**src/rtl/vram_pkg.sv**
```systemverilog
// Shared types for the VRAM arbiter: fetch FSM states, RAM slot owner, line-buffer index width.
package vram_pkg;

  typedef enum logic {IDLE = 1'b0, FETCH = 1'b1} state_e;

  typedef enum logic [1:0] {NONE = 2'd0, VID = 2'd1, HOST = 2'd2} slot_e;

  // Index width for a line buffer of `words` entries (never narrower than one bit).
  function automatic int lb_idx_w(input int words);
    return (words > 2) ? $clog2(words) : 1;
  endfunction

endpackage

```
**src/rtl/vram_fetch_ctr.sv**
```systemverilog
// Scanline burst sequencer: latches the line base address and walks the word index
// while the fetch FSM is in FETCH.
module vram_fetch_ctr
  import vram_pkg::*;
#(
  parameter int ADDR_W         = 14,
  parameter int WORDS_PER_LINE = 16,
  parameter int LB_IDX_W       = 4
) (
  input  logic                clk_i,
  input  logic                rst_ni,
  input  logic                start_i,
  input  logic [8:0]          line_idx_i,
  input  logic                adv_i,
  output logic                active_o,
  output logic [LB_IDX_W-1:0] idx_o,
  output logic [ADDR_W-1:0]   addr_o
);

  state_e                state_q, state_d;
  logic [ADDR_W-1:0]     base_q, base_d;
  logic [LB_IDX_W-1:0]   idx_q, idx_d;

  always_ff @(posedge clk_i or negedge rst_ni) begin
    if (!rst_ni) begin
      state_q <= IDLE;
      base_q  <= '0;
      idx_q   <= '0;
    end else begin
      state_q <= state_d;
      base_q  <= base_d;
      idx_q   <= idx_d;
    end
  end

  always_comb begin
    state_d = state_q;
    base_d  = base_q;
    idx_d   = idx_q;
    // A new line start always wins: any burst in flight is abandoned.
    if (start_i) begin
      state_d = FETCH;
      base_d  = ADDR_W'({line_idx_i, {LB_IDX_W{1'b0}}});
      idx_d   = '0;
    end else if (state_q == FETCH && adv_i) begin
      if (idx_q == LB_IDX_W'(WORDS_PER_LINE - 1)) begin
        state_d = IDLE;
        idx_d   = '0;
      end else begin
        idx_d = idx_q + LB_IDX_W'(1);
      end
    end
  end

  assign active_o = (state_q == FETCH);
  assign idx_o    = idx_q;
  assign addr_o   = base_q + ADDR_W'(idx_q);

endmodule

```
**src/rtl/vram_arbiter.sv**
```systemverilog
// Single-port VRAM arbiter: scanline prefetch bursts have priority over host accesses,
// except when the host has been starved for HOST_MAX_WAIT cycles.
module vram_arbiter
  import vram_pkg::*;
#(
  parameter int ADDR_W         = 14,
  parameter int DATA_W         = 16,
  parameter int WORDS_PER_LINE = 16,
  parameter int HOST_MAX_WAIT  = 8
) (
  input  logic                              clk_i,
  input  logic                              rst_ni,
  input  logic                              line_start_i,
  input  logic [8:0]                        line_idx_i,
  output logic                              vid_we_o,
  output logic [$clog2(WORDS_PER_LINE)-1:0] vid_waddr_o,
  output logic [DATA_W-1:0]                 vid_wdata_o,
  output logic                              underrun_o,
  input  logic                              host_req_i,
  input  logic                              host_we_i,
  input  logic [ADDR_W-1:0]                 host_addr_i,
  input  logic [DATA_W-1:0]                 host_wdata_i,
  output logic                              host_gnt_o,
  output logic                              host_rvalid_o,
  output logic [DATA_W-1:0]                 host_rdata_o,
  output logic                              mem_en_o,
  output logic                              mem_we_o,
  output logic [ADDR_W-1:0]                 mem_addr_o,
  output logic [DATA_W-1:0]                 mem_wdata_o,
  input  logic [DATA_W-1:0]                 mem_rdata_i
);

  localparam int LB_IDX_W = lb_idx_w(WORDS_PER_LINE);
  localparam int WAIT_W   = $clog2(HOST_MAX_WAIT + 1);

  logic                fetch_active;
  logic [LB_IDX_W-1:0] fetch_idx;
  logic [ADDR_W-1:0]   fetch_addr;
  slot_e               slot;

  logic [WAIT_W-1:0]   wait_q, wait_d;
  slot_e               tag_slot_q, tag_slot_d;
  logic [LB_IDX_W-1:0] tag_idx_q, tag_idx_d;
  logic                underrun_q, underrun_d;

  vram_fetch_ctr #(
    .ADDR_W        (ADDR_W),
    .WORDS_PER_LINE(WORDS_PER_LINE),
    .LB_IDX_W      (LB_IDX_W)
  ) u_fetch (
    .clk_i     (clk_i),
    .rst_ni    (rst_ni),
    .start_i   (line_start_i),
    .line_idx_i(line_idx_i),
    .adv_i     (slot == VID),
    .active_o  (fetch_active),
    .idx_o     (fetch_idx),
    .addr_o    (fetch_addr)
  );

  always_ff @(posedge clk_i or negedge rst_ni) begin
    if (!rst_ni) begin
      wait_q     <= '0;
      tag_slot_q <= NONE;
      tag_idx_q  <= '0;
      underrun_q <= 1'b0;
    end else begin
      wait_q     <= wait_d;
      tag_slot_q <= tag_slot_d;
      tag_idx_q  <= tag_idx_d;
      underrun_q <= underrun_d;
    end
  end

  // Slot select; held at NONE during reset so the RAM sees no access.
  always_comb begin
    slot = NONE;
    if (rst_ni) begin
      if (host_req_i && wait_q == WAIT_W'(HOST_MAX_WAIT)) slot = HOST;
      else if (fetch_active)                               slot = VID;
      else if (host_req_i)                                 slot = HOST;
    end
  end

  always_comb begin
    mem_en_o    = (slot != NONE);
    mem_we_o    = (slot == HOST) && host_we_i;
    mem_addr_o  = '0;
    mem_wdata_o = '0;
    if (slot == VID)  mem_addr_o = fetch_addr;
    if (slot == HOST) mem_addr_o = host_addr_i;
    if (mem_we_o)     mem_wdata_o = host_wdata_i;
  end

  always_comb begin
    wait_d = '0;
    if (host_req_i && slot != HOST)
      wait_d = (wait_q == WAIT_W'(HOST_MAX_WAIT)) ? wait_q : wait_q + WAIT_W'(1);
    tag_slot_d = NONE;
    if (slot == VID)                     tag_slot_d = VID;
    else if (slot == HOST && !host_we_i) tag_slot_d = HOST;
    tag_idx_d  = fetch_idx;
    underrun_d = line_start_i && fetch_active;
  end

  assign host_gnt_o    = (slot == HOST);
  assign vid_we_o      = (tag_slot_q == VID);
  assign vid_waddr_o   = vid_we_o ? tag_idx_q : '0;
  assign vid_wdata_o   = vid_we_o ? mem_rdata_i : '0;
  assign host_rvalid_o = (tag_slot_q == HOST);
  assign host_rdata_o  = host_rvalid_o ? mem_rdata_i : '0;
  assign underrun_o    = underrun_q;

endmodule

```
**config.mk**
```make
export PLATFORM = asap7
export DESIGN_NAME = vram_arbiter
export DESIGN_NICKNAME = d
export VERILOG_FILES = /design/src/rtl/vram_pkg.sv /design/src/rtl/vram_fetch_ctr.sv /design/src/rtl/vram_arbiter.sv
export SDC_FILE = /design/constraint.sdc
export NUM_CORES = 1
export LEC_CHECK = 0
export BUFFER_PORTS_ARGS = -buffer_cell BUFx2_ASAP7_75t_R
export CAP_MARGIN = 30
export CORE_MARGIN = 1
export CORE_UTILIZATION = 43
export CORNER = WC
export CTS_CLUSTER_SIZE = 30
export DETAILED_ROUTE_END_ITERATION = 7
export PLACE_DENSITY = 0.81
export REMOVE_ABC_BUFFERS = 1
export SETUP_SLACK_MARGIN = 5.0
export SLEW_MARGIN = 10
export SYNTH_ARGS = -nofsm -noshare
export SYNTH_HDL_FRONTEND = slang
export SYNTH_SLANG_ARGS = --single-unit
```
**constraint.sdc**
```tcl
# times in ps, capacitances in fF
create_clock -name clk_i -period 455 [get_ports clk_i]
set_input_delay 45.5 -clock clk_i [delete_from_list [all_inputs] [get_ports clk_i]]
set_output_delay 45.5 -clock clk_i [all_outputs]
set_load 3 [all_outputs]
```
**asap7_excerpts/config.mk**
```make
# Some lines of asap7/config.mk
# A value set with ?= is a default, which the design's own settings replace.
export DONT_USE_CELLS          = *x1p*_ASAP7* *xp*_ASAP7*
export DONT_USE_CELLS          += SDF* ICG*
export IO_PLACER_H             ?= M4
export IO_PLACER_V             ?= M5
export PLACE_DENSITY ?= 0.60
export MIN_ROUTING_LAYER       ?= M2
export MIN_CLK_ROUTING_LAYER   ?= M4
export MAX_ROUTING_LAYER       ?= M7
```
**asap7_excerpts/tech.lef**
```lef
# Some lines of asap7/lef/asap7_tech_1x_201209.lef
LAYER M2
  TYPE ROUTING ;
  DIRECTION HORIZONTAL ;
  WIDTH 0.018 ;
  PITCH 0.045 0.036 ;
END M2
LAYER M3
  TYPE ROUTING ;
  DIRECTION VERTICAL ;
  PITCH 0.036 ;
  WIDTH 0.018 ;
END M3
LAYER M4
  TYPE ROUTING ;
  DIRECTION HORIZONTAL ;
  PITCH 0.048 ;
  WIDTH 0.024 ;
END M4
LAYER M5
  TYPE ROUTING ;
  DIRECTION VERTICAL ;
  PITCH 0.048 ;
  WIDTH 0.024 ;
END M5
LAYER M6
  TYPE ROUTING ;
  DIRECTION HORIZONTAL ;
  PITCH 0.064 ;
  WIDTH 0.032 ;
END M6
LAYER M7
  TYPE ROUTING ;
  DIRECTION VERTICAL ;
  PITCH 0.064 ;
  WIDTH 0.032 ;
  TYPE ROUTING ;
  DIRECTION VERTICAL ;
END M7
# Some lines of asap7/lef/asap7sc7p5t_28_R_1x_220121a.lef
SITE asap7sc7p5t
  CLASS CORE ;
  SIZE 0.054 BY 0.270 ;
END asap7sc7p5t
```
**asap7_excerpts/setRC.tcl**
```tcl
# Some lines of asap7/setRC.tcl
# kohm/um and fF/um, for estimates until the routed wires are extracted.
set_layer_rc -layer M2 -resistance 4.62311E-02 -capacitance 1.84542E-01
set_layer_rc -layer M3 -resistance 3.63251E-02 -capacitance 1.53955E-01
set_layer_rc -layer M4 -resistance 2.03083E-02 -capacitance 1.89434E-01
set_layer_rc -layer M5 -resistance 1.93005E-02 -capacitance 1.71593E-01
set_layer_rc -layer M6 -resistance 1.18619E-02 -capacitance 1.76146E-01
set_layer_rc -layer M7 -resistance 1.25311E-02 -capacitance 1.47030E-01
set_wire_rc -signal -resistance 3.23151E-02 -capacitance 1.73323E-01
set_wire_rc -clock -resistance 5.13971E-02 -capacitance 1.44549E-01
```
**asap7_excerpts/cells.lib**
```liberty
/* Parts of the Liberty data used for synthesis and timing (excerpt, values as in the source). It
   holds, for a selection of cell families, the type with the most total area after synthesis of the
   first run. It also covers part of the worst setup path after synthesis of the first run. Some of
   that path's arcs have their delay table, in full. Of an arc's conditions, only those that set its
   delay on the path are kept. Further tables are examples, with their first few index points only.
   Units and nominal conditions, the same in each file, are given once. Other cells, attributes and
   tables are omitted. */
/* asap7/lib/NLDM/asap7sc7p5t_AO_RVT_SS_nldm_211120.lib.gz */
library (asap7sc7p5t_AO_RVT_SS_nldm_211120) {
  delay_model : table_lookup;
  capacitive_load_unit (1,ff);
  leakage_power_unit : "1pW";
  time_unit : "1ps";
  voltage_unit : "1V";
  input_threshold_pct_fall : 50;
  input_threshold_pct_rise : 50;
  nom_temperature : 100;
  nom_voltage : 0.63;
  output_threshold_pct_fall : 50;
  output_threshold_pct_rise : 50;
  slew_lower_threshold_pct_fall : 10;
  slew_lower_threshold_pct_rise : 10;
  slew_upper_threshold_pct_fall : 90;
  slew_upper_threshold_pct_rise : 90;
  operating_conditions (PVT_0P63V_100C) {
    process : 1;
    temperature : 100;
    voltage : 0.63;
  }
  lu_table_template (delay_template_7x7_x1) {
    variable_1 : input_net_transition;
    variable_2 : total_output_net_capacitance;
  }
  cell (AO22x2_ASAP7_75t_R) {
    area : 0.1458;
    leakage_power () {
      value : 2634.74;
    }
    pin (Y) {
      direction : output;
      function : "(A1 * A2) + (B1 * B2)";
      max_capacitance : 92.16;
      timing () {
        related_pin : "A2";
        timing_sense : positive_unate;
        timing_type : combinational;
        when : "(A1 * !B1 * B2)";
        cell_fall (delay_template_7x7_x1) {
          index_1 ("5, 10, 20, 40, 80, 160, 320");
          index_2 ("1.44, 2.88, 5.76, 11.52, 23.04, 46.08, 92.16");
          values ( \
            "39.1536, 44.5265, 53.2969, 68.5134, 97.0178, 153.037, 264.675", \
            "40.5313, 45.8939, 54.6635, 69.8832, 98.3859, 154.41, 266.045", \
            "42.9464, 48.324, 57.0963, 72.3206, 100.829, 156.861, 268.498", \
            "47.7893, 53.1459, 61.8859, 77.1116, 105.626, 161.657, 273.292", \
            "56.1129, 61.7025, 70.6729, 85.9868, 114.546, 170.546, 282.188", \
            "67.708, 73.5991, 83.0102, 98.7523, 127.582, 183.747, 295.317", \
            "83.5354, 90.0596, 100.078, 116.421, 145.604, 202.345, 313.655" \
          );
        }
      }
    }
    pin (A1) {
      direction : input;
      capacitance : 0.470834;
    }
    pin (A2) {
      direction : input;
      capacitance : 0.516788;
    }
    pin (B1) {
      direction : input;
      capacitance : 0.504317;
    }
    pin (B2) {
      direction : input;
      capacitance : 0.543511;
    }
  }
}
/* asap7/lib/NLDM/asap7sc7p5t_INVBUF_RVT_SS_nldm_220122.lib.gz */
library (asap7sc7p5t_INVBUF_RVT_SS_nldm_211120) {
  cell (INVx1_ASAP7_75t_R) {
    area : 0.04374;
    leakage_power () {
      value : 707.158;
    }
    pin (Y) {
      direction : output;
      function : "!A";
      max_capacitance : 46.08;
    }
    pin (A) {
      direction : input;
      capacitance : 0.578766;
    }
  }
}
/* asap7/lib/NLDM/asap7sc7p5t_SEQ_RVT_SS_nldm_220123.lib */
library (asap7sc7p5t_SEQ_RVT_SS_nldm_220123) {
  power_lut_template (passive_power_template_7x1) {
    variable_1 : input_transition_time;
  }
  cell (DFFASRHQNx1_ASAP7_75t_R) {
    area : 0.37908;
    leakage_power () {
      value : 4004.39;
    }
    pin (QN) {
      direction : output;
      function : "IQN";
      max_capacitance : 46.08;
    }
    pin (CLK) {
      direction : input;
      capacitance : 0.433982;
      internal_power () {
        when : "(!D * !RESETN * !SETN * !QN)";
        rise_power (passive_power_template_7x1) {
          index_1 ("5, 10");
          values ( \
            "0.212268, 0.210696" \
          );
        }
      }
    }
    pin (D) {
      direction : input;
      capacitance : 0.527811;
    }
    pin (RESETN) {
      direction : input;
      capacitance : 0.704025;
    }
    pin (SETN) {
      direction : input;
      capacitance : 1.02641;
    }
    ff (IQN,IQNN) {
      clear : "!SETN";
      clocked_on : "CLK";
      next_state : "!D";
      preset : "!RESETN";
    }
  }
}
/* asap7/lib/NLDM/asap7sc7p5t_SIMPLE_RVT_SS_nldm_211120.lib.gz */
library (asap7sc7p5t_SIMPLE_RVT_SS_nldm_211120) {
  lu_table_template (delay_template_7x7_x1) {
    variable_1 : input_net_transition;
    variable_2 : total_output_net_capacitance;
  }
  cell (AND3x1_ASAP7_75t_R) {
    area : 0.08748;
    leakage_power () {
      value : 1507.8;
    }
    pin (Y) {
      direction : output;
      function : "(A * B * C)";
      max_capacitance : 46.08;
    }
    pin (A) {
      direction : input;
      capacitance : 0.548668;
    }
    pin (B) {
      direction : input;
      capacitance : 0.511133;
    }
    pin (C) {
      direction : input;
      capacitance : 0.510343;
    }
  }
  cell (NAND3x2_ASAP7_75t_R) {
    area : 0.2916;
    pin (Y) {
      direction : output;
      function : "(!A) + (!B) + (!C)";
      max_capacitance : 92.16;
      timing () {
        related_pin : "C";
        timing_sense : negative_unate;
        timing_type : combinational;
        cell_rise (delay_template_7x7_x1) {
          index_1 ("5, 10, 20, 40, 80, 160, 320");
          index_2 ("1.44, 2.88, 5.76, 11.52, 23.04, 46.08, 92.16");
          values ( \
            "20.8514, 25.7848, 35.387, 54.2252, 91.5226, 165.827, 314.117", \
            "22.4727, 27.4558, 37.0825, 55.865, 93.1385, 167.428, 315.742", \
            "25.965, 31.021, 40.5525, 59.4762, 96.7242, 170.936, 319.175", \
            "33.4633, 38.3905, 48.002, 66.903, 103.772, 178.479, 326.57", \
            "45.6562, 52.0492, 63.0631, 82.1562, 119.191, 193.325, 341.579", \
            "62.8309, 71.5153, 86.6227, 111.003, 149.603, 223.726, 371.435", \
            "87.923, 99.6242, 119.575, 152.684, 204.896, 285.479, 432.774" \
          );
        }
      }
    }
    pin (A) {
      direction : input;
      capacitance : 2.46724;
    }
    pin (B) {
      direction : input;
      capacitance : 2.40927;
    }
    pin (C) {
      direction : input;
      capacitance : 2.20627;
    }
  }
}
```
* Yosys cells after proc, flatten, opt, wreduce, memory -nomap -nowiden
Index checks and enable logic that the tools add are counted.
Storage, ports and cells: flip-flop bits (word level) 25, output and inout port bits 72, word-level logic and storage cells 49
Cells by class: $add $sub $neg 3, reduce and logical (&&, ||, !) cells 11, mux-type cells 20, equal/unequal tests 8
Operators with widths (count):
- 2-to-1 mux 16 bit | 3
- 2-to-1 mux 14 bit | 2
- 2-to-1 mux 4 bit | 6
- adder 13 x 4 -> 14 bit | 1
- 2-to-1 mux 2 bit | 6
- adder 4 x 1 -> 4 bit (second input constant) | 2
- == test 4 bit (second input constant) | 2
- logical AND 1 bit | 6
- nonzero test 2 bit | 3
- == test 2 x 1 -> 1 bit (second input constant) | 2
- == test 2 bit (second input constant) | 2
- inequality test 2 bit (second input constant) | 2
- 2-to-1 mux 1 bit | 3
- AND reduction 2 bit | 1
- logical NOT 1 bit | 1

* Depth between registers and ports, before layout
Gate-level depths: netlist of the first run.
word-level depth 8, depth in mapped cells 6, gate-level depth less buffers 5

* By module
From an unflattened synthesis of the first run, not the netlist that was laid out.
Second synthesis, totals: cells, all modules 198, area total of the unflattened synthesis 24.946 sq um
By module, submodules not included:
- vram_arbiter | cells an instance 129, times used 1, area each 15.557 sq um
- vram_fetch_ctr | cells an instance 69, times used 1, area each 9.390 sq um

* Worst setup path after synthesis of the first run
OpenSTA, ideal clock, no wires.
kind flip-flop to output port, from register wait_q[0], to output port mem_addr_o[10], path slack 57.6 ps, cell stages (with the launch flop) 7, data arrival time 351.9 ps, buffers on the path 1, path through DFFASRHQNx1 -> AND2x2 -> AO31x2 -> NAND3x2 -> INVx2 -> BUFx3 -> AO22x2
Between the ends: elaborated cells between the ends (all ways) 8, classes of those cells eq/ne: 3; mux: 4; reduce/logical: 1
RTL lines:
- from (decl) | line vram_arbiter.sv:41 | logic [WAIT_W-1:0] wait_q, wait_d;
- from (signal assigned) | line vram_arbiter.sv:68 | wait_q <= wait_d;
- == test 4 bit | line vram_arbiter.sv:79 | if (host_req_i && wait_q == WAIT_W'(HOST_MAX_WAIT)) slot = HOST;
- logical AND 1 bit | line vram_arbiter.sv:79
- 2-to-1 mux 2 bit | line vram_arbiter.sv:79
- 2-to-1 mux 2 bit | line vram_arbiter.sv:78 | if (rst_ni) begin
- == test 2 bit
- named net host_gnt_o | line vram_arbiter.sv:23 | output logic host_gnt_o,
- 2-to-1 mux 14 bit | line vram_arbiter.sv:91 | if (slot == HOST) mem_addr_o = host_addr_i;
- to (decl) | line vram_arbiter.sv:28 | output logic [ADDR_W-1:0] mem_addr_o,
The timed path passes the listed nets, and every way through them passes these cells.

* Worst setup path in the final report of the first run
from register wait_q[0], to output port mem_addr_o[12]
Between the ends: word-level cells in the longest chain between the ends 7, elaborated cells between the ends (all ways) 8, classes of those cells eq/ne: 3; mux: 4; reduce/logical: 1
Ends and longest elaborated chain:
- == test 4 bit * | line vram_arbiter.sv:79
- logical AND 1 bit * | line vram_arbiter.sv:79
- 2-to-1 mux 2 bit * | line vram_arbiter.sv:79
- 2-to-1 mux 2 bit * | line vram_arbiter.sv:78
- == test 2 x 1 -> 1 bit | line vram_arbiter.sv:90 | if (slot == VID) mem_addr_o = fetch_addr;
- 2-to-1 mux 14 bit | line vram_arbiter.sv:90
- 2-to-1 mux 14 bit * | line vram_arbiter.sv:91
Every way passes the cells marked *; elsewhere a longest branch is shown, timed or not.

* The excerpt's cells in the synthesized netlist of the first run
Cells by type:
- DFFASRHQNx1 | count 25, total area 9.477 sq um
- AND3x1 | count 52, total area 4.549 sq um
- AO22x2 | count 8, total area 1.166 sq um
- INVx1 | count 24, total area 1.050 sq um
- NAND3x2 | count 1, total area 0.292 sq um
- other types (24) | count 80, total area 7.727 sq um
- total | count 190, total area 24.261 sq um

* Slew, load and delay along the worst setup path after synthesis of the first run
OpenSTA, ideal clock, no wires.
Launch: kind flip-flop to output port, launch clock arrival 0.0 ps
Arc by arc:
- DFFASRHQNx1 | pins CLK to QN, edge in and out rise to fall, input transition 0.0 ps, load 4.30 fF, cell delay 112.2 ps, output arrival 112.2 ps
- AND2x2 | pins A to Y, edge in and out fall to fall, input transition 73.3 ps, load 1.45 fF, cell delay 52.5 ps, output arrival 164.6 ps
- AO31x2 | pins A3 to Y, edge in and out fall to fall, input transition 17.7 ps, load 2.10 fF, cell delay 35.4 ps, output arrival 200.0 ps
- NAND3x2 | pins C to Y, edge in and out fall to rise, input transition 18.7 ps, load 3.60 fF, cell delay 32.9 ps, output arrival 232.9 ps
- INVx2 | pins A to Y, edge in and out rise to fall, input transition 45.6 ps, load 2.76 fF, cell delay 23.5 ps, output arrival 256.4 ps
- BUFx3 | pins A to Y, edge in and out fall to fall, input transition 24.3 ps, load 7.60 fF, cell delay 43.8 ps, output arrival 300.3 ps
- AO22x2 | pins A2 to Y, edge in and out fall to fall, input transition 32.4 ps, load 3.00 fF, cell delay 51.7 ps, output arrival 351.9 ps
At the end point: data arrival time 351.9 ps, data required time 409.5 ps, path slack 57.6 ps

==> results.cfg, run 1 <==
[yosys]
yosysWarnings = 1
ys_seq_area_share_pct = 39.06
synth-seq-cells = 25
ys_types = 29
syn_area_per_cell_sq_um = 0.1277
synth_cells = 190
syn_area_sq_um = 24.26

[power_and_ir_drop]
p_leak_nw = 519.3
vdd_drop_max_mv = 1.019
powerDensity_nw_per_um2 = 2636
report.power.total_mw = 0.1005

[timing]
rsz0062_at_grt = yes
skew_ps = 10.21
final.min_clock_period_ps = 484.1
finalHoldViolations = 0
fin_crit_sh_pct = 106.4
setup_viol = 32
worstMarginPinSlew_ps = 160.0
slew_viol_final = 0
relSlewSlack_pct = 49.99
max_freq_mhz = 2066
setup_slack_ps = -29.05

[global_route]
overflow = 0
grtUsageTotal_pct = 9.201
grt_max_degree = 19
grt_first_pass_wirelength_microns = 1082
grt_pass1_vias = 2330

[job]
cap_viol_max_count = 0

[cells_and_area]
mostFrequentLayoutCells = BUFx2, AND3x1, DFFASRHQNx1, TIEHIx1, INVx1
nNetsFinal = 411
num_antenna_cells = 0
post-route-util_pct = 70.18
final_common_cell = BUFx2
syn_to_final_growth_pct = 57.15
fin_cells = 404
fin_area_sq_um = 38.13
drive_gt1_share_pct = 54.57

[clock_network]
cts_made_buffers = 3
htree_levels = 1
path_clk_slew_ps = 65
clockRootBuffer = BUFx2
cts_buffer_depth = 2
cts_sinks = 25
clock_latency_ps = 77
cts_tree = built

[critical_path]
slowest_delay_ps = 117
cp_max_fo = 8
worstSetupPathType = reg2out
startpoint = wait_q[0]
cp_slowest_cell = DFFASRHQNx1
crit_path_end_kind = output port
cp.required_ps = 410
reg2reg_to = wait_q[2]
cpLargestDelayFamily = flip-flops
start_kind = register
worstRegToRegCells = 5
path_cells = AND2x2 -> AO31x2 -> NAND3x2 -> INVx4 -> AO22x2 -> BUFx6f
critical_path_buf_inv_count = 2
cp.arrival_ps = 439
reg2reg_slack_ps = 76
r2r_start = wait_q[0]

[placed_design]
io_buffer_count = 131
dp_hpwl_microns = 538.7
gp_congestion = 0.5289
place_area_sq_um = 35.44
place_inst = 388

[detailed_routing]
drt_iter0_drc = 57
viasPerCell = 6.126
routed_wl_microns = 699
wl_per_cell_microns = 1.730
first_pass_iters = 4
via_count = 2475
final_antenna_net_count = 0
drc_errors = 0

[worst_hold_path]
hold_path_class = in2reg
hold_path_depth = 2
min_from = host_req_i
holdPathEnd = wait_q[1]

[floorplanning]
core_area_sq_um = 54.33
rows = 27
die_height_microns = 9.511
start_util_pct = 44.66
die-area_sq_um = 90.46
die_w_microns = 9.511
io_pins = 132

[run_status]
violations = negative setup slack
status = finished, violations left
==> final cells by class <==
class | instances | area [sq um]
inverters | 25 | 1.196
flip-flops and latches | 25 | 9.477
clock buffers | 3 | 0.2187
repair buffers | 144 | 11.66
tie cells | 25 | 1.094
clock inverters | 1 | 0.08748
well taps | 54 | 1.575
fillers | 290 | 16.20
multi-input cells | 124 | 12.57
repair inverters | 3 | 0.2479
==> worst reg2reg max path, stage delays in order, from the launching register on <==
cell and delay, ps:
DFFASRHQNx1 117, AND2x2 46, AO31x2 35, NAND3x2 55, BUFx2 57, AND4x1 49
==> sequential cells by signal, summed over array words and instances, names as in the netlist <==
name	cells
tag_idx_q	4
tag_slot_q	2
u_fetch.active_o	1
u_fetch.base_q	9
u_fetch.idx_o	4
underrun_o	1
wait_q	4
==> worst max-delay path by stage <==
stage,to,cells past startpoint
5_1_grt,mem_addr_o[12],6
3_5_place_dp,mem_addr_o[1],6
4_1_cts,mem_addr_o[6],6
3_3_place_gp,mem_addr_o[2],6
2_1_floorplan,vid_waddr_o[0],3
6_report,mem_addr_o[12],6
==> cells in the mapped netlist <==
cell type / n / area (sq um)
AO22x2: 8 / 1.166
OR2x2: 1 / 0.08748
NAND3x2: 1 / 0.2916
AOI21x1: 1 / 0.1166
BUFx3: 3 / 0.2624
OA21x2: 5 / 0.5103
INVx1: 24 / 1.050
AND2x2: 13 / 1.137
OR4x1: 2 / 0.2041
OAI21x1: 2 / 0.2333
XOR2x2: 1 / 0.1604
NOR2x1: 5 / 0.4374
OA211x2: 1 / 0.1166
AND3x2: 1 / 0.1021
INVx2: 1 / 0.05832
NAND2x1: 4 / 0.3499
BUFx6f: 2 / 0.2916
AND4x1: 4 / 0.4082
AO22x1: 5 / 0.6561
AO31x2: 1 / 0.2333
OA22x2: 1 / 0.1458
OR3x1: 3 / 0.2624
AO21x1: 10 / 0.8748
BUFx2: 11 / 0.8019
OR5x1: 1 / 0.1166
TIEHIx1: 1 / 0.04374
AND3x1: 52 / 4.549
DFFASRHQNx1: 25 / 9.477
AND5x1: 1 / 0.1166
==> report_power, final <==
part | switching, mW | internal (mW) | total (mW) | leakage [nW]
clock | 0.0163 | 0.00634 | 0.0226 | 4.24
sequential | 0.00157 | 0.0391 | 0.0408 | 55.0
combinational | 0.0181 | 0.0186 | 0.0371 | 460
total | 0.0359 | 0.0641 | 0.101 | 519
==> logic make-up (layout without fill, tap and decap cells) <==
kind of cell	after synthesis	after routing	synth area share [%]
xor gates and xnor gates	1	1	0.6611
AOI/OAI and AO/OA	34	34	16.71
other	1	25	0.1803
and+or+nand+nor	88	89	33.23
DFF	25	25	39.06
buffers and inverters	41	176	10.16
==> what timing repair did <==
action                                 CTS  global route
setup endpoints to repair               34            34
setup buffers                            4             1
endpoints found under the hold margin    8             0
pin swaps                               21             5
gates resized for setup                 48             6
hold buffers                             3             0
cloned                                   4             0
==> metal layers <==
| metal | wire length, microns | GRT usage, % | part of all wire, % | vias up |
|---|---|---|---|---|
| M1 | - | - | - | 948 |
| M2 | 220 | 19.23 | 31 | 1241 |
| M3 | 293 | 17.17 | 42 | 244 |
| M4 | 143 | 5.512 | 20 | 42 |
| M5 | 43 | 3.503 | 6.2 | 0 |
| M6 | 0 | 0 | 0 | 0 |
| M7 | 0 | 0 | 0 | - |
==> per-stage QoR <==
stage                     TNS [ps]  setup WS, ps  hold WS (ps)
after floorplan                  0         27.87         17.25
after global placement           0         21.80         61.20
after detailed placement         0         10.96         61.03
after CTS                   -690.0        -28.58         2.571
after global routing         -1106        -40.82         1.683
final                       -718.6        -29.05         3.763
Note: power is estimated with default switching activity, not from simulation.
==> inputs of run 2 (changes only) <==
- SETUP_SLACK_MARGIN: 5.0 -> not set
==> results.cfg, run 2 (synthesized netlist as in run 1, its figures left out) <==
[global_route]
grt_pass1_vias = 2328
overflow = 0
grt_max_degree = 19
grtUsageTotal_pct = 9.201
grt_first_pass_wirelength_microns = 1083

[cells_and_area]
syn_to_final_growth_pct = 56.19
nNetsFinal = 410
mostFrequentLayoutCells = BUFx2, AND3x1, DFFASRHQNx1, TIEHIx1, INVx1
multiInputGateArea_sq_um = 12.51
num_antenna_cells = 0
regMostFlops = u_fetch.base_q
final_common_cell = BUFx2
drive_gt1_share_pct = 54.15
largest_reg_flops = 9
seq_area_sq_um = 9.477
nFillCells = 293

[timing]
setup_viol = 31
holdWs_ps = 3.343
fin_crit_sh_pct = 106.3
worstMarginPinSlew_ps = 160.7
skew_ps = 10.01
max_freq_mhz = 2068
final.min_clock_period_ps = 483.5
relSlewSlack_pct = 49.78
setup_slack_ps = -28.47
rsz0062_at_grt = yes
slew_viol_final = 0
finalHoldViolations = 0

[detailed_routing]
first_pass_iters = 4
routed_wl_microns = 694
via_count = 2457
wl_per_cell_microns = 1.722
drc_errors = 0
drt_iter0_drc = 33
viasPerCell = 6.097
final_antenna_net_count = 0

[clock_network]
cts_buffer_depth = 2
clockRootBuffer = BUFx2
clock_latency_ps = 77
cts_tree = built
htree_levels = 1
path_clk_slew_ps = 65
cts_sinks = 25
cts_made_buffers = 3

[critical_path]
startpoint = wait_q[0]
cp.required_ps = 410
reg2reg_to = wait_q[2]
cp_max_fo = 8
reg2reg_slack_ps = 77
start_kind = register
cp.arrival_ps = 438
crit_path_end_kind = output port
worstRegToRegCells = 5
worstSetupPathType = reg2out
r2r_start = wait_q[0]

[power_and_ir_drop]
p_seq_share_pct = 40.7
powerDensity_nw_per_um2 = 2647
p_clk_share_pct = 22.4
vdd_drop_max_mv = 1.014
p_leak_nw = 509.7
p_int_mw = 0.06400
power_frac_comb_pct = 36.9
report.power.total_mw = 0.1003
swShare_pct = 35.68
p_sw_mw = 0.03578

[floorplanning]
rows = 27
die_height_microns = 9.511
io_pins = 132
die_w_microns = 9.511
die-area_sq_um = 90.46
core_area_sq_um = 54.33
start_util_pct = 44.66

[placed_design]
io_buffer_count = 131
dp_hpwl_microns = 538.7
gp_congestion = 0.5289

[job]
cap_viol_max_count = 0

[run_status]
violations = negative setup slack
status = finished, violations left

[worst_hold_path]
hold_path_depth = 2
holdPathEnd = wait_q[1]
hold_path_class = in2reg
min_from = host_req_i
[run 2: area by class of cell]
| type | count | share of cell area (%) |
|---|---|---|
| tap | 54 | 4.155 |
| sequential | 25 | 25.01 |
| clock inverter | 1 | 0.2309 |
| multi-input combinational | 124 | 33.01 |
| tie | 25 | 2.886 |
| timing repair inverter | 3 | 0.6541 |
| timing repair buffer | 143 | 30.32 |
| inverter | 25 | 3.155 |
| clock buffer | 3 | 0.5771 |
[run 2: critical path, stage by stage (launching register included)]
cell	delay, ps
DFFASRHQNx1	117
AND2x2	46
AO31x2	35
NAND3x2	54
INVx4	33
AO22x2	48
BUFx6f	28
[run 2: what timing repair did]
item / 4_1_cts / 5_1_grt
setup endpoints to repair: 32 / 37
setup buffers: 4 / 0
gates resized for setup: 45 / 6
gates cloned: 4 / 0
hold endpoints to repair: 8 / 0
pin swaps: 21 / 5
hold buffers: 3 / 0
[run 2: stage by stage]
stage	setup slack, ps	instance area (sq um)	setup TNS [ps]	utilization (%)	instances
2_1_floorplan	27.87	23.95	0	-	198
3_3_place_gp	21.80	35.44	0	65.24	388
3_5_place_dp	10.96	35.44	0	65.24	388
4_1_cts	-28.58	37.70	-675.2	69.40	403
5_1_grt	-40.82	37.89	-1090	69.75	403
6_report	-28.47	37.89	-677.5	69.75	403
[run 2: how the worst max path moves through the flow]
| stage | endpoint | slack, ps | depth (start not counted) |
|---|---|---|---|
| 6_report | mem_addr_o[12] | -28 | 6 |
| 5_1_grt | mem_addr_o[12] | -41 | 6 |
| 4_1_cts | mem_addr_o[6] | -29 | 6 |
| 3_5_place_dp | mem_addr_o[1] | 11 | 6 |
| 3_3_place_gp | mem_addr_o[2] | 22 | 6 |
| 2_1_floorplan | vid_waddr_o[0] | 28 | 3 |
[run 2: power by group through the flow]
| stage | Sequential (mW) | Combinational [mW] | Clock [mW] |
|---|---|---|---|
| 6_report | 0.0408 | 0.0370 | 0.0225 |
| 5_1_grt | 0.0410 | 0.0388 | 0.0238 |
| 4_1_cts | 0.0407 | 0.0368 | 0.0225 |
| 3_5_place_dp | 0.0420 | 0.0333 | 0 |
| 3_3_place_gp | 0.0420 | 0.0330 | 0 |
| 2_1_floorplan | 0.0425 | 0.0168 | 0 |
[run 2: metal layers]
metal	vias to the layer above	global-route usage [%]	routed length, microns
M1	946	-	-
M2	1237	19.23	223
M3	232	17.17	289
M4	42	5.512	137
M5	0	3.503	43
M6	0	0	0
M7	-	0	0
==> inputs of run 3 (changes only) <==
- CORE_ASPECT_RATIO: not set -> 1.5
- clock period: 455 -> 450 ps (I/O delays scaled with it)
==> results.cfg, run 3 (synthesized netlist as in run 1, its figures left out) <==
[critical_path]
crit_path_end_kind = output port
start_kind = register
cp_slowest_cell = DFFASRHQNx1
reg2reg_to = u_fetch.idx_o[3]
cp_max_fo = 8
path_cells = BUFx3 -> NAND2x1 -> OR4x1 -> AND3x4 -> AO22x2 -> BUFx6f
worstRegToRegCells = 6
cp.arrival_ps = 438
reg2reg_slack_ps = 75
slowest_delay_ps = 107
r2r_start = wait_q[2]
cp.required_ps = 405
worstSetupPathType = reg2out

[timing]
finalHoldViolations = 0
skew_ps = 7.142
slew_viol_final = 0
setup_viol = 31
final.min_clock_period_ps = 482.8
max_freq_mhz = 2071
tns_ps = -759.5
rsz0062_at_grt = yes
worstMarginPinSlew_ps = 142.3
fin_crit_sh_pct = 107.3
relSlewSlack_pct = 55.55
setup_slack_ps = -32.78

[clock_network]
cts_tree = built
cts_made_buffers = 3
cts_sinks = 25
clockRootBuffer = BUFx2
cts_buffer_depth = 2
clock_latency_ps = 74
htree_levels = 1
path_clk_slew_ps = 63

[floorplanning]
rows = 33
die_height_microns = 11.20
core_area_sq_um = 54.37
die-area_sq_um = 91.09
start_util_pct = 44.62
io_pins = 132
die_w_microns = 8.133

[cells_and_area]
syn_to_final_growth_pct = 60.04
drive_gt1_share_pct = 55.37
multiInputGateArea_sq_um = 12.60
nFillCells = 275
final_common_cell = BUFx2
largest_reg_flops = 9
mostFrequentLayoutCells = BUFx2, AND3x1, DFFASRHQNx1, TIEHIx1, INVx1
nNetsFinal = 415
num_antenna_cells = 0
regMostFlops = u_fetch.base_q
seq_area_sq_um = 9.477

[detailed_routing]
drt_iter0_drc = 27
drc_errors = 0
wl_per_cell_microns = 1.657
final_antenna_net_count = 0
first_pass_iters = 3
via_count = 2498
routed_wl_microns = 696
viasPerCell = 5.948

[global_route]
grt_pass1_vias = 2401
overflow = 0
grt_max_degree = 19
grtUsageTotal_pct = 9.204
grt_first_pass_wirelength_microns = 1098

[worst_hold_path]
min_from = host_req_i
holdPathEnd = wait_q[1]
hold_path_depth = 2
hold_path_class = in2reg

[placed_design]
gp_congestion = 0.5767
dp_hpwl_microns = 523.9
io_buffer_count = 131

[power_and_ir_drop]
report.power.total_mw = 0.1015
vdd_drop_max_mv = 0.8861
p_leak_nw = 526.3
powerDensity_nw_per_um2 = 2615

[job]
cap_viol_max_count = 0

[run_status]
violations = negative setup slack
status = finished, violations left
-- run 3: timing repair --
item | in CTS | in global routing
pin swaps | 22 | 5
hold buffers | 3 | 0
setup buffers | 6 | 0
cloned | 4 | 0
resized for setup | 52 | 4
endpoints found under the setup margin | 32 | 37
hold endpoints to repair | 11 | 0
-- run 3: through the flow --
stage | util [%] | setup WS, ps | instance area (sq um) | hold slack [ps] | cells
6_report | 71.41 | -32.78 | 38.83 | 6.073 | 420
5_1_grt | 71.41 | -45.51 | 38.83 | 2.162 | 420
4_1_cts | 71.17 | -24.19 | 38.70 | 3.935 | 420
3_5_place_dp | 66.24 | 11.77 | 36.01 | 66.63 | 403
3_3_place_gp | 66.24 | 17.02 | 36.01 | 66.04 | 403
2_1_floorplan | - | 23.37 | 23.95 | 16.75 | 198
-- run 3: worst max path at each step --
stage	startpoint	to	slack, ps	cells past startpoint
3_3_place_gp	wait_q[2]	mem_addr_o[2]	17	6
2_1_floorplan	tag_slot_q[0]	vid_waddr_o[0]	23	3
5_1_grt	wait_q[2]	mem_addr_o[6]	-46	6
3_5_place_dp	wait_q[2]	mem_addr_o[3]	12	6
4_1_cts	wait_q[2]	mem_addr_o[1]	-24	6
6_report	wait_q[2]	mem_addr_o[6]	-33	6
-- run 3: final cells by class --
| class | count | area share (%) |
|---|---|---|
| multi-input cells | 124 | 32.44 |
| repair buffers | 148 | 30.94 |
| flip-flops and latches | 25 | 24.41 |
| well taps | 66 | 4.957 |
| inverters | 25 | 3.042 |
| tie cells | 25 | 2.816 |
| clock buffers | 4 | 0.7510 |
| repair inverters | 3 | 0.6384 |
-- run 3: layer usage --
layer / global-route usage [%] / vias up / wire [microns]
M6: 0 / 0 / 0
M2: 17.50 / 1257 / 220
M5: 4.805 / 0 / 49
M7: 0 / - / 0
M4: 4.480 / 59 / 98
M3: 18.50 / 226 / 327
M1: - / 956 / -
-- run 3: critical path, delay by kind of cell (launching register included) --
family	cells	cell delay, ps
and+or+nand+nor	3	143
DFF	1	107
buffers and inverters	2	64
AOI/OAI and AO/OA	1	46
-- run 3: power by group --
part / leakage [nW] / total [mW] / switching [mW] / internal [mW]
Combinational: 468 / 0.0382 / 0.0186 / 0.0191
Sequential: 55.0 / 0.0412 / 0.00157 / 0.0396
Clock: 3.77 / 0.0221 / 0.0151 / 0.00708
